==> config.mk <==
export PLATFORM = ihp-sg13g2
export DESIGN_NAME = db_reg_bank_flat
export DESIGN_NICKNAME = d
export VERILOG_FILES = /design/src/rtl/db_reg_bank_if.sv /design/src/rtl/db_reg_bank.sv /design/src/flat_wrapper.sv
export SDC_FILE = /design/constraint.sdc
export NUM_CORES = 1
export LEC_CHECK = 0
export ABC_AREA = 1
export ABC_CLOCK_PERIOD_IN_PS = 1700
export BUFFER_PORTS_ARGS = -buffer_cell sg13g2_buf_2
export CORE_MARGIN = 30
export CORE_UTILIZATION = 50
export DETAILED_ROUTE_END_ITERATION = 12
export GPL_TIMING_DRIVEN = 0
export PLACE_DENSITY = 0.89
export SYNTH_ARGS = -nofsm -noshare
export SYNTH_HDL_FRONTEND = slang
export SYNTH_SLANG_ARGS = --single-unit
==> constraint.sdc <==
create_clock -name clk -period 1.7 [get_ports clk]
set_input_delay 0.085 -clock clk [delete_from_list [all_inputs] [get_ports clk]]
set_output_delay 0.085 -clock clk [all_outputs]
set_load 0.02 [all_outputs]
==> src/rtl/db_reg_bank_if.sv <==
// db_reg_bank_if: data-bus slave interface and window configuration type
package db_reg_bank_pkg;
  localparam logic [31:0] CFG_BADR_LED = 32'h0000_3000;
  localparam logic [31:0] CFG_MADR_LED = 32'hFFFF_FF00;
  typedef struct packed {
    logic [31:0] base_addr;
    logic [31:0] addr_mask;
  } bus_conf_t;
endpackage

interface db_reg_bank_if;
  logic req;
  logic we;
  logic [31:0] addr;
  logic [3:0] be;
  logic [31:0] wdata;
  logic gnt;
  logic rvalid;
  logic [31:0] rdata;
  logic err;
  db_reg_bank_pkg::bus_conf_t conf;
  modport master (output req, we, addr, be, wdata, input gnt, rvalid, rdata, err, conf);
  modport slave (input req, we, addr, be, wdata, output gnt, rvalid, rdata, err, conf);
endinterface

==> src/rtl/db_reg_bank.sv <==
// db_reg_bank: byte-enable register bank with RO status slots, write strobes and error responses
module db_reg_bank
  import db_reg_bank_pkg::*;
#(
  parameter logic [31:0] base_addr = CFG_BADR_LED,
  parameter logic [31:0] addr_mask = CFG_MADR_LED,
  parameter int NUM_REGS = 4,
  parameter logic [NUM_REGS*32-1:0] REG_INIT = '0,
  parameter logic [NUM_REGS-1:0] RO_MASK = '0
) (
  input  logic clk,
  input  logic rst,
  output logic [NUM_REGS*32-1:0] reg_data_o,
  output logic [NUM_REGS-1:0] reg_wr_o,
  input  logic [NUM_REGS*32-1:0] status_i,
  db_reg_bank_if.slave dslv
);
  localparam int IDX_W = NUM_REGS > 1 ? $clog2(NUM_REGS) : 1;
  typedef enum logic {IDLE, ACCESS} state_t;
  state_t state, next;
  logic [IDX_W-1:0] idx;
  logic hit, ro;
  logic [31:0] rd_val, rdata_q;
  logic err_q;
  logic [NUM_REGS-1:0] wr_sel, wr_q;
  logic [31:0] regs [NUM_REGS];
  logic unused;
  assign idx = dslv.addr[2+:IDX_W];
  assign unused = ^{dslv.addr[1:0], dslv.addr[31:2+IDX_W], status_i};
  assign dslv.gnt = dslv.req;
  assign dslv.conf = '{base_addr, addr_mask};
  assign reg_wr_o = wr_q;
  always_comb begin
    hit = 1'b0;
    ro = 1'b0;
    rd_val = '0;
    wr_sel = '0;
    for (int i = 0; i < NUM_REGS; i++) begin
      wr_sel[i] = dslv.req && dslv.we && !RO_MASK[i] && idx == IDX_W'(i);
      if (idx == IDX_W'(i)) begin
        hit = 1'b1;
        ro = RO_MASK[i];
        rd_val = RO_MASK[i] ? status_i[32*i+:32] : regs[i];
      end
    end
  end
  // Reset masks a pending response immediately, so no rvalid escapes a reset cycle
  always_comb begin
    next = dslv.req ? ACCESS : IDLE;
    dslv.rvalid = state == ACCESS && !rst;
    dslv.rdata = dslv.rvalid ? rdata_q : '0;
    dslv.err = dslv.rvalid && err_q;
  end
  always_ff @(posedge clk) begin
    if (rst) begin
      state <= IDLE;
      rdata_q <= '0;
      err_q <= 1'b0;
      wr_q <= '0;
    end else begin
      state <= next;
      rdata_q <= dslv.req && !dslv.we && hit ? rd_val : '0;
      err_q <= dslv.req && (!hit || (dslv.we && ro));
      wr_q <= wr_sel;
    end
  end
  always_ff @(posedge clk) begin
    for (int i = 0; i < NUM_REGS; i++) begin
      if (rst)
        regs[i] <= REG_INIT[32*i+:32];
      else if (wr_sel[i])
        for (int b = 0; b < 4; b++)
          if (dslv.be[b]) regs[i][8*b+:8] <= dslv.wdata[8*b+:8];
    end
  end
  for (genvar i = 0; i < NUM_REGS; i++) begin : g_out
    assign reg_data_o[32*i+:32] = RO_MASK[i] ? '0 : regs[i];
  end
endmodule

==> src/flat_wrapper.sv <==
// flat-port wrapper written by rule: the top's interface ports become plain ports
module db_reg_bank_flat import db_reg_bank_pkg::*;
#(
  parameter logic [31:0] base_addr = CFG_BADR_LED,
  parameter logic [31:0] addr_mask = CFG_MADR_LED,
  parameter int NUM_REGS = 4,
  parameter logic [NUM_REGS*32-1:0] REG_INIT = '0,
  parameter logic [NUM_REGS-1:0] RO_MASK = '0
)
  (clk, rst, reg_data_o, reg_wr_o, status_i, dslv_req, dslv_we, dslv_addr, dslv_be, dslv_wdata, dslv_gnt, dslv_rvalid, dslv_rdata, dslv_err, dslv_conf);
  db_reg_bank_if dslv_i ();
  input  logic clk;
  input  logic rst;
  output logic [NUM_REGS*32-1:0] reg_data_o;
  output logic [NUM_REGS-1:0] reg_wr_o;
  input  logic [NUM_REGS*32-1:0] status_i;
  input wire logic [$bits(dslv_i.req)-1:0] dslv_req;
  input wire logic [$bits(dslv_i.we)-1:0] dslv_we;
  input wire logic [$bits(dslv_i.addr)-1:0] dslv_addr;
  input wire logic [$bits(dslv_i.be)-1:0] dslv_be;
  input wire logic [$bits(dslv_i.wdata)-1:0] dslv_wdata;
  output wire logic [$bits(dslv_i.gnt)-1:0] dslv_gnt;
  output wire logic [$bits(dslv_i.rvalid)-1:0] dslv_rvalid;
  output wire logic [$bits(dslv_i.rdata)-1:0] dslv_rdata;
  output wire logic [$bits(dslv_i.err)-1:0] dslv_err;
  output wire logic [$bits(dslv_i.conf)-1:0] dslv_conf;
  assign dslv_i.req = dslv_req;
  assign dslv_i.we = dslv_we;
  assign dslv_i.addr = dslv_addr;
  assign dslv_i.be = dslv_be;
  assign dslv_i.wdata = dslv_wdata;
  assign dslv_gnt = dslv_i.gnt;
  assign dslv_rvalid = dslv_i.rvalid;
  assign dslv_rdata = dslv_i.rdata;
  assign dslv_err = dslv_i.err;
  assign dslv_conf = dslv_i.conf;
  db_reg_bank #(.base_addr(base_addr), .addr_mask(addr_mask), .NUM_REGS(NUM_REGS), .REG_INIT(REG_INIT), .RO_MASK(RO_MASK)) u_core (.clk(clk), .rst(rst), .reg_data_o(reg_data_o), .reg_wr_o(reg_wr_o), .status_i(status_i), .dslv(dslv_i));
endmodule
==> results of run 1 <==
[metrics by stage]
stage | hold WS, ns | instance area (sq um) | util (%) | cells
final | 0.0278 | 21200 | 71.9 | 1605
after detailed placement | 0.240 | 19100 | 64.7 | 1514
after global placement | 0.279 | 18600 | 63.2 | 1453
after floorplan | 0.185 | 16700 | - | 1247
after CTS | 0.00641 | 21200 | 71.9 | 1605
after global routing | 0.00383 | 21200 | 71.9 | 1605
[cells in the final DEF, fill, tap and decap left out]
cell type | netlist | final
and2_1 | 1 | 1
buf_1 | 84 | 145
buf_16 | 0 | 16
buf_2 | 24 | 230
buf_4 | 15 | 15
buf_8 | 5 | 38
dfrbpq_1 | 165 | 165
dlygate4sd3_1 | 0 | 37
inv_1 | 47 | 52
inv_2 | 3 | 3
inv_8 | 4 | 4
nand2_1 | 275 | 275
nand2_2 | 16 | 16
nand2b_1 | 1 | 1
nand3_1 | 228 | 228
nor2_1 | 71 | 71
nor2_2 | 2 | 2
nor2b_1 | 34 | 34
nor3_1 | 3 | 3
o21ai_1 | 39 | 39
tiehi | 1 | 191
tielo | 1 | 39
[path summary, 6_finish.rpt]
kind,endpoint,depth (start not counted)
max,u_core.regs[0][47],10
min,u_core.regs[0][18],6
max reg2reg,u_core.rdata_q[4],4
min reg2reg,u_core.regs[1][36],2
[cells by family (layout without fill, tap and decap cells)]
group           count (synthesis)  after routing  synth area share [%]
compound gates                 39             39                  2.34
buf+inv                       182            540                  10.0
flops                         165            165                  53.6
other cells                     2            230                0.0962
simple gates                  631            631                  34.0
[final cells by class]
| type | count | share of cell area (%) |
|---|---|---|
| tie cells | 230 | 7.88 |
| plain buffers | 128 | 5.49 |
| clock inverters | 5 | 0.128 |
| inverters | 54 | 1.65 |
| repair buffers | 304 | 13.8 |
| flip-flops and latches | 165 | 38.1 |
| clock buffers | 49 | 7.10 |
| multi-input cells | 670 | 25.9 |
[per-layer routing]
metal,routed length [um],vias to the layer above,share of wire (%),global-route usage [%]
Metal1,-,4279,-,-
Metal2,24800,3906,50,29.2
Metal3,22100,367,44,18.7
Metal4,3100,10,6.2,0.918
Metal5,39,-,0.078,0
[timing repair]
item | 4_1_cts | 5_1_grt
setup endpoints to repair | 0 | 0
gates resized for setup | 0 | 0
hold buffers | 37 | 0
hold endpoints to repair | 132 | 0
[where the power goes]
part | switching, mW | internal (mW)
clock | 1.31 | 2.80
combinational | 0.420 | 0.189
sequential | 0.0206 | 5.31
total | 1.75 | 8.30
[sequential cells by signal (all words and copies together) (netlist names)]
signal / flops
u_core.state: 1
u_core.rdata_q: 32
u_core.regs: 128
u_core.reg_wr_o: 4
[worst reg2reg max path: cells and delay by family, from the launching register on]
kind            cells  stage delay [ns]
flops               1             0.21
simple gates        2             0.15
compound gates      1             0.10
buf+inv             1             0.05
==> metrics.md, run 1 <==
| Metric | Value |
|---|---|
| Clk_skew | `0.00563 ns` |
| P_leak | `654 nW` |
| CTS tree | `built` |
| Wire length per cell after detailed routing | `~31 um` |
| ANT nets after route | `0` |
| Top delay family on crit path | `buffers and inverters` |
| Routed vias/inst | `~5.3` |
| Initial antenna violation count | `0` |
| HP Class | `primary input to flop` |
| Yosys warnings | `1` |
| Cell breakdown of the critical path | `dlygate4sd3_1, buf_2, nand2_2, nor2_1, buf_4, buf_1, buf_4, buf_1, nand3_1, nand2_1` |
| Fin worst setup slack | `0.173 ns` |
| Worst Path Arrival | `1.78 ns` |
| Startpoint types | `primary input` |
| Peak supply drop | `between 20 and 25 mV` |
| Buf/Inv on CP | `6` |
| Area Growth Syn to Fin | `40.4%` |
| Synthesized area per cell | `~15 sq um` |
| Vias in the first global route | `~8.5k` |
| Highest Clock Rate | `0.655 GHz` |
| Die height | `roughly 230 um` |
| Register area share after synthesis | `between 50% and 60%` |
| Final period utilization | `around nine tenths` |
| Largest net degree at the start of global routing | `17` |
| Multi-input logic area | `between 5000 and 6000 sq um` |
| Antenna cells | `0` |
| Slew Limit Fails | `0` |
| CTS sink cnt | `165` |
| First-pass GRT wire length | `just over 70,000 um` |
| Min-delay src | `dslv_be[2]` |
| RePlAce Congestion | `a little over 0.6` |
| Synth area leader | `dfrbpq_1` |
| Slew @ Worst Pin | `roughly 0.36 ns` |
| Area contributors post-synth | `dfrbpq_1 54%, nand3_1 14%, nand2_1 13%` |
| Critical path class | `primary input to flop` |
| Routed WL | `50,100 um` |
| CTS H-tree depth | `5` |
| Cell with the most instances after synthesis | `nand2_1` |
| Slowest CP cell | `dlygate4sd3_1` |
| Sequential Area | `around 8000 sq um` |
| Most used DFF post-synth | `dfrbpq_1` |
| Crit path max fanout | `8` |
| PortBufs | `206` |
| Nets | `roughly 1.8k` |
| Gr usage total | `approximately an eighth` |
| Clock transition at path regs | `roughly 0.030 ns` |
| Die Width | `234 um` |
| Ports | `between 400 and 500` |
| Skew-Pair Late Insertion Delay | `~0.38 ns` |
| Critical path origin | `dslv_req` |
| Netlist cell types | `20` |
| Worst EP required | `about 2 ns` |
| FF+latch count, synth | `about 170` |
| Total CTS buffers | `49` |
| Flop2flop setup slack | `around 1.1 ns` |
| Reg2reg start | `u_core.regs[1][4]` |
| Critical path's largest stage delay | `0.35 ns` |
| Tmin final | `around 1.5 ns` |
| DR iter-0 viols | `647` |
| Status | `finished with violations` |
| DR vias | `8,562` |
| Root Buffer | `buf_8` |
| Top cell type's share of synthesized area | `roughly 54%` |
| Initial core utilization | `about half` |
| Place WS | `0.145 ns` |
| # fillers | `1,419` |
| Synth cell count leaders | `275 x nand2_1, 228 x nand3_1, 165 x dfrbpq_1` |
| HPWL after DPL | `approximately 40,000 um` |
| Gate Count Post-Synth | `approximately 1k` |
| Number of cell rows | `45` |
| DR pass1 iterations | `5` |
| Core area | `~29,000 sq um` |
| Worst rel slew slack | `between 80 and 90%` |
| Synth Cell Area | `approximately 15,000 sq um` |
| Gr ovfl total | `0` |
| Fin. Hold Viols | `0` |
| RSZ-0062 raised after global routing | `false` |
| Fraction of layout cells with a size suffix above 1 | `20.2%` |
| Setup_tns | `0 ns` |
| Max-capacitance violation count | `0` |
| # Taps | `0` |
| Failing checks | `max-fanout violations` |
| Die area | `approximately 55,000 sq um` |
| Worst setup EP type | `flop` |
| Drt drc | `0` |
| Clock Path Buffers | `3` |
| Final Setup Violations | `0` |
| Pwr Total | `10.1 mW` |
| Pins over their fanout limit | `1` |
| Post-CTS setup buffers | `0` |
| Power Density | `roughly 470 nW/um^2` |
No activity file was read; power rests on OpenSTA's default activity.
==> run 2, diff against run 1 <==
ABC_AREA = not set   (was 1)
==> run 2 against run 1 <==
The flow still finishes with violations (max-fanout violations). Register-to-register slack about the same. Clock power about the same. Core utilization down 1.1 points. Fmax down 0.11%. Combinational power up 0.8%. Global-route usage down 1.8 points. Non-clock buffer count down 44. Critical endpoint is now dslv_rdata[31].
==> metrics.md, run 2 <==
| Metric | Value |
|---|---|
| Clk_skew | `0.00594 ns (+0.000307 ns)` |
| CTS Hold Bufs | `37 (unchanged)` |
| Tmin final | `1.53 ns (+0.00176 ns)` |
| Most used DFF post-synth | `dfrbpq_1` |
| Number of cell rows | `45 (unchanged)` |
| XOR/XNOR Fraction of Synth Area | `0% (unchanged)` |
| RSZ-0062 raised after global routing | `false` |
| Gr ovfl total | `0 (unchanged)` |
| Area Growth Syn to Fin | `39.6%` |
| Area contributors post-synth | `dfrbpq_1 55%, mux2_1 16%, mux4_1 8.2%` |
| Worst EP required | `1.62 ns (-0.33 ns)` |
| Top delay family on crit path | `buffers and inverters` |
| Yosys warnings | `1 (unchanged)` |
| Critical path's largest stage delay | `0.24 ns (-0.11 ns)` |
| Peak supply drop | `9.32 mV (-58%)` |
| Routed vias/inst | `5.06 (-5.2%)` |
| Nets | `1,417 (-21%)` |
| Gr usage total | `10.1% (-1.8 points)` |
| Ports | `431 (unchanged)` |
| First-pass GRT wire length | `58,300 um (-18%)` |
| Fin worst setup slack | `0.171 ns (-0.00176 ns)` |
| Drt drc | `0 (unchanged)` |
| Cell breakdown of the critical path | `nor2b_1, buf_1, buf_1, buf_1, and2_1, buf_2` |
| HP Class | `primary input to flop` |
| Clock transition at path regs | `0.03 ns (about the same)` |
| # Taps | `0 (unchanged)` |
| CTS tree | `built` |
| Antenna cells | `0 (unchanged)` |
| Synthesized area per cell | `22.2 sq um (+50%)` |
| Root Buffer | `buf_8` |
| Gate Count Post-Synth | `667 (-35%)` |
| CTS sink cnt | `165 (unchanged)` |
| FF+latch count, synth | `165 (unchanged)` |
| CTS H-tree depth | `5 (unchanged)` |
| DR pass1 iterations | `4 (-1)` |
| Simple logic cell fraction of the synthesized area | `14.4% (-20 points)` |
| Slew @ Worst Pin | `0.530 ns (+0.171 ns)` |
| Post-synthesis mux area share | `24.0% (+24 points)` |
| Final period utilization | `89.9% (+0.10 points)` |
| Cell with the most instances after synthesis | `dfrbpq_1` |
| Place WS | `-0.0153 ns (-0.160 ns)` |
| Worst-case reg-to-reg path depth | `2 (-2)` |
| Crit path max fanout | `8 (unchanged)` |
| HPWL after DPL | `32,100 um (-19%)` |
| CTS resizes | `0 (unchanged)` |
| ANT nets after route | `0 (unchanged)` |
| Top cell type's share of synthesized area | `54.7% (+1.1 points)` |
| # fillers | `1,249 (-12%)` |
| Top reg by flops | `u_core.regs` |
| Clock Path Buffers | `3 (unchanged)` |
| DR vias | `6,171 (-28%)` |
| Highest-count cells in the layout ignoring fill and taps | `214 x buf_2, 191 x tiehi, 165 x dfrbpq_1` |
| Largest net degree at the start of global routing | `17 (unchanged)` |
| Buf/Inv on CP | `4 (-2)` |
| Slowest CP cell | `buf_1` |
| Post-CTS setup buffers | `0 (unchanged)` |
| Synth Cell Area | `14,800 sq um (-2.1%)` |
| DR iter-0 viols | `328 (-49%)` |
| Skew-Pair Late Insertion Delay | `0.37 ns (about the same)` |
| Die area | `53,800 sq um (-1.5%)` |
| Initial core utilization | `50.7% (-0.50 points)` |
| Power Density | `486 nW/um^2 (+2.6%)` |
| Worst rel slew slack | `78.9% (-6.8 points)` |
| RePlAce Congestion | `0.605 (-0.80%)` |
| Fraction of layout cells with a size suffix above 1 | `24.3% (+4.2 points)` |
| Wire length per cell after detailed routing | `34.0 um (+9.1%)` |
| Critical path class | `flop to output pin` |
| Synth cell count leaders | `165 x dfrbpq_1, 131 x nor2b_1, 128 x mux2_1` |
| Highest Clock Rate | `0.654 GHz (-0.11%)` |
| Hold Path Depth | `3 (-3)` |
| Failing checks | `max-fanout violations` |
| Total CTS buffers | `49 (unchanged)` |
| Setup_tns | `0 ns (unchanged)` |
| Final Setup Violations | `0 (unchanged)` |
| Synth area leader | `dfrbpq_1` |
| Status | `finished with violations` |
| Routed WL | `41,500 um (-17%)` |
| Fin. Hold Viols | `0 (unchanged)` |
| Register area share after synthesis | `54.7% (+1.1 points)` |
| Commonest non-fill, non-tap cell in the layout | `buf_2` |
| Max-capacitance violation count | `0 (unchanged)` |
| Die Width | `232 um (-0.78%)` |
| Most Frequent Cell on Critical Path | `buf_1` |
| Initial antenna violation count | `0 (unchanged)` |
| Worst setup EP type | `output pin` |
| Vias in the first global route | `6,401 (-25%)` |
| Slew Limit Fails | `0 (unchanged)` |
| P_leak | `692 nW (+5.8%)` |
| Largest family of logic cells by synthesized area | `multiplexers` |
| Worst Path Arrival | `1.44 ns (-0.34 ns)` |
| Core area | `29,100 sq um (-1.1%)` |
| Netlist cell types | `18 (-10%)` |
| Crit path depth | `6 (-4)` |
| PortBufs | `204 (-0.97%)` |
| Startpoint types | `flop` |
| Max reg flops | `128 (unchanged)` |
| Post-synthesis compound-gate area fraction | `0% (-2.3 points)` |
| Die height | `232 um (-0.78%)` |
| Pins over their fanout limit | `1 (unchanged)` |
run 2: worst paths after layout:
| check | startpoint | end | slack (ns) |
|---|---|---|---|
| worst max-delay path | u_core.state | dslv_rdata[31] | 0.17 |
| worst min-delay path | dslv_addr[3] | u_core.reg_wr_o[2] | 0.02 |
| worst max register to register | u_core.regs[0][22] | u_core.rdata_q[22] | 1.09 |
| worst min register to register | u_core.regs[1][61] | u_core.regs[1][61] | 0.39 |
run 2: worst reg2reg max path: stages, from the launching register on:
cell and delay [ns]:
dfrbpq_1 0.21, mux4_1 0.19, and2_1 0.09
run 2: final cells by class:
| type | count | area, sq um | share of cell area, % |
|---|---|---|---|
| buffer | 117 | 998 | 4.84 |
| clock buffer | 49 | 1500 | 7.29 |
| clock inverter | 5 | 27.2 | 0.132 |
| inverter | 4 | 21.8 | 0.105 |
| multi-input combinational | 379 | 5660 | 27.4 |
| sequential | 165 | 8080 | 39.2 |
| tie | 230 | 1670 | 8.09 |
| timing repair buffer | 271 | 2670 | 12.9 |
run 2: metrics by stage:
step | power (mW) | instances | util [%] | hold WS [ns] | cell area, sq um
finish | 10.0 | 1220 | 70.8 | 0.0216 | 20600
global route | 10.3 | 1220 | 70.8 | 0.0106 | 20600
CTS | 10.0 | 1220 | 70.8 | 0.00943 | 20600
detailed placement | 5.91 | 1129 | 63.5 | 0.246 | 18500
global placement | 5.88 | 1099 | 62.7 | 0.242 | 18300
floorplan | 5.73 | 895 | - | 0.181 | 16400
run 2: report_power, final:
group / internal [mW] / switching (mW) / total, mW
clock: 2.80 / 1.29 / 4.09
sequential: 5.31 / 0.0190 / 5.33
combinational: 0.266 / 0.348 / 0.614
total: 8.38 / 1.66 / 10.0
run 2: logic make-up after synthesis:
family,Yosys count
and+or+nand+nor,219
DFF,165
muxes,160
buffers and inverters,121
other,2
run 2: layer usage:
layer   global-route usage, %  wire length [um]
Metal2                   25.1             21600
Metal3                   16.1             18700
Metal4                  0.314              1240
Metal5                      0                 0
==> run 3, diff against run 2 <==
CTS_BUF_LIST = sg13g2_buf_2 sg13g2_buf_4 sg13g2_buf_8   (was not set)
==> run 3 against run 2 <==
The flow still finishes with violations (max-fanout violations). Sequential power about the same. Flip-flop and latch count stayed put. Critical path depth grew 2. Count of clock-buffer cells in the layout unchanged. Design area decreased by 1.9%. Die area stayed put. First-iteration DRC count down 4.0%. Routed wire length is 1.2% lower. Hold slack gained 0.053 ns. Combinational power decreased by 0.7%. Highest routed layer unchanged.
==> metrics.md, run 3 (same netlist as run 2, synthesis figures left out) <==
| Metric | Value |
|---|---|
| Status | `finished with violations` |
| Failing checks | `max-fanout violations` |
| Final Setup Violations | `0 (unchanged)` |
| Critical path class | `primary input to output pin` |
| Min-delay src | `dslv_we` |
| Vias in the first global route | `6,382 (-0.30%)` |
| # fillers | `1,284 (+2.8%)` |
| First-pass GRT wire length | `57,800 um (-0.84%)` |
| Core area | `29,100 sq um (unchanged)` |
| Drt drc | `0 (unchanged)` |
| Final std cells w/o fill | `1,217 (-0.25%)` |
| Gr usage total | `10.0% (-0.12 points)` |
| Wire length per cell after detailed routing | `33.7 um (-0.92%)` |
| HP Class | `primary input to flop` |
| Post-CTS setup buffers | `0 (unchanged)` |
| Final period utilization | `90.0% (about the same)` |
| DR iter-0 viols | `315 (-4.0%)` |
| Tmin final | `1.53 ns (+0.00127 ns)` |
| CTS sink cnt | `165 (unchanged)` |
| Skew-Pair Late Insertion Delay | `0.31 ns (-0.06 ns)` |
| Slew @ Worst Pin | `0.522 ns (-0.00753 ns)` |
| RePlAce Congestion | `0.605 (unchanged)` |
| Highest-count cells in the layout ignoring fill and taps | `214 x buf_2, 191 x tiehi, 165 x dfrbpq_1` |
| Critical path origin | `rst` |
| # Taps | `0 (unchanged)` |
| Power Density | `456 nW/um^2 (-6.3%)` |
| CTS resizes | `0 (unchanged)` |
| Largest net degree at the start of global routing | `17 (unchanged)` |
| Max reg flops | `128 (unchanged)` |
| CTS tree | `built` |
| HPWL after DPL | `32,100 um (unchanged)` |
| DR vias | `6,056 (-1.9%)` |
| Placed Instances | `1,129 (unchanged)` |
| Area Growth Syn to Fin | `37.0%` |
| Max-capacitance violation count | `0 (unchanged)` |
| Nets | `1,414 (-0.21%)` |
| DR pass1 iterations | `4 (unchanged)` |
| Worst-case reg-to-reg path depth | `2 (unchanged)` |
| Worst Setup EP | `dslv_rdata[31]` |
| Die height | `232 um (unchanged)` |
| Worst Path Arrival | `1.45 ns (about the same)` |
| Peak supply drop | `5.06 mV (-46%)` |
| Die Width | `232 um (unchanged)` |
| Ports | `431 (unchanged)` |
| ANT nets after route | `0 (unchanged)` |
| Worst setup EP type | `output pin` |
| Initial core utilization | `50.7% (unchanged)` |
| CTS Hold Bufs | `34 (-8.1%)` |
| Number of cell rows | `45 (unchanged)` |
| Highest Clock Rate | `0.653 GHz (about the same)` |
| PortBufs | `204 (unchanged)` |
| Pins over their fanout limit | `1 (unchanged)` |
| Die area | `53,800 sq um (unchanged)` |
| R2r endpoint | `u_core.rdata_q[22]` |
| P_leak | `704 nW (+1.7%)` |
| Routed vias/inst | `4.98 (-1.6%)` |
| Top reg by flops | `u_core.regs` |
| Antenna cells | `0 (unchanged)` |
| RSZ-0062 raised after global routing | `false` |
| Total CTS buffers | `49 (unchanged)` |
| Routed WL | `41,000 um (-1.2%)` |
| CTS H-tree depth | `5 (unchanged)` |
| Startpoint types | `primary input` |
| Fraction of layout cells with a size suffix above 1 | `24.4% (+0.060 points)` |
| Clk_skew | `0.00539 ns (-0.000551 ns)` |
| Crit path max fanout | `8 (unchanged)` |
| Hold_ws | `0.0747 ns (+0.0531 ns)` |
| Clock Path Buffers | `3 (unchanged)` |
| Slew Limit Fails | `0 (unchanged)` |
| Fin. Hold Viols | `0 (unchanged)` |
| Worst EP required | `1.62 ns (about the same)` |
| Initial antenna violation count | `0 (unchanged)` |
| Gr ovfl total | `0 (unchanged)` |
| Clock transition at path regs | `0.03 ns (about the same)` |
| Reg2reg start | `u_core.regs[1][22]` |
| Commonest non-fill, non-tap cell in the layout | `buf_2` |
| Worst rel slew slack | `79.2% (+0.30 points)` |
| Flop2flop setup slack | `1.09 ns (about the same)` |
| Root Buffer | `buf_8` |
==> run 3: cell count changes in the layout (fill, tap and decap cells not counted), sizes merged <==
cell         before  now
dlygate4sd3      37   34
==> run 3: cell type report <==
type,count,area (sq um),area share [%]
Timing Repair Buffer,268,2620,13.0
Clock buffer,49,1160,5.71
Clock inverter,5,27.2,0.134
Buffer,117,998,4.93
Tie cell,230,1670,8.25
Inverter,4,21.8,0.108
Multi-Input combinational cell,379,5660,28.0
Sequential cell,165,8080,39.9
==> run 3: per-layer routing <==
metal | vias to the layer above | global-route usage (%) | part of all wire, % | routed length [um]
Metal5 | - | 0 | 0 | 0
Metal1 | 3215 | - | - | -
Metal4 | 0 | 0.338 | 3.3 | 1330
Metal2 | 2727 | 24.6 | 51 | 21100
Metal3 | 114 | 16.0 | 45 | 18600
==> run 3: stage by stage <==
stage / cell area, sq um / util, % / power [mW] / setup TNS, ns / setup slack [ns]
2_1_floorplan: 16400 / - / 5.73 / 0 / 0.787
3_3_place_gp: 18300 / 62.7 / 5.88 / 0 / 0.545
3_5_place_dp: 18500 / 63.5 / 5.91 / -0.0597 / -0.0153
4_1_cts: 20200 / 69.4 / 9.22 / 0 / 0.113
5_1_grt: 20200 / 69.4 / 9.45 / 0 / 0.0493
6_report: 20200 / 69.4 / 9.22 / 0 / 0.170
==> run 3: worst max-delay path, stage by stage <==
cell           delay [ns]
dlygate4sd3_1        0.38
buf_4                0.09
nor2b_1              0.05
buf_1                0.14
buf_1                0.16
buf_1                0.24
and2_1               0.18
buf_2                0.12
==> run 3: where the power goes <==
group / total (mW) / internal [mW] / switching (mW)
registers: 5.33 / 5.31 / 0.0189
clock network: 3.28 / 2.12 / 1.16
logic: 0.610 / 0.263 / 0.346
==> run 3: worst min path at each step <==
| stage | endpoint | slack, ns | depth (start not counted) |
|---|---|---|---|
| after global placement | u_core.state | 0.24 | 2 |
| final | u_core.reg_wr_o[3] | 0.07 | 4 |
| after detailed placement | u_core.state | 0.25 | 2 |
| after floorplan | u_core.state | 0.18 | 1 |
| after CTS | u_core.reg_wr_o[3] | 0.06 | 4 |
| after global routing | u_core.reg_wr_o[3] | 0.06 | 4 |
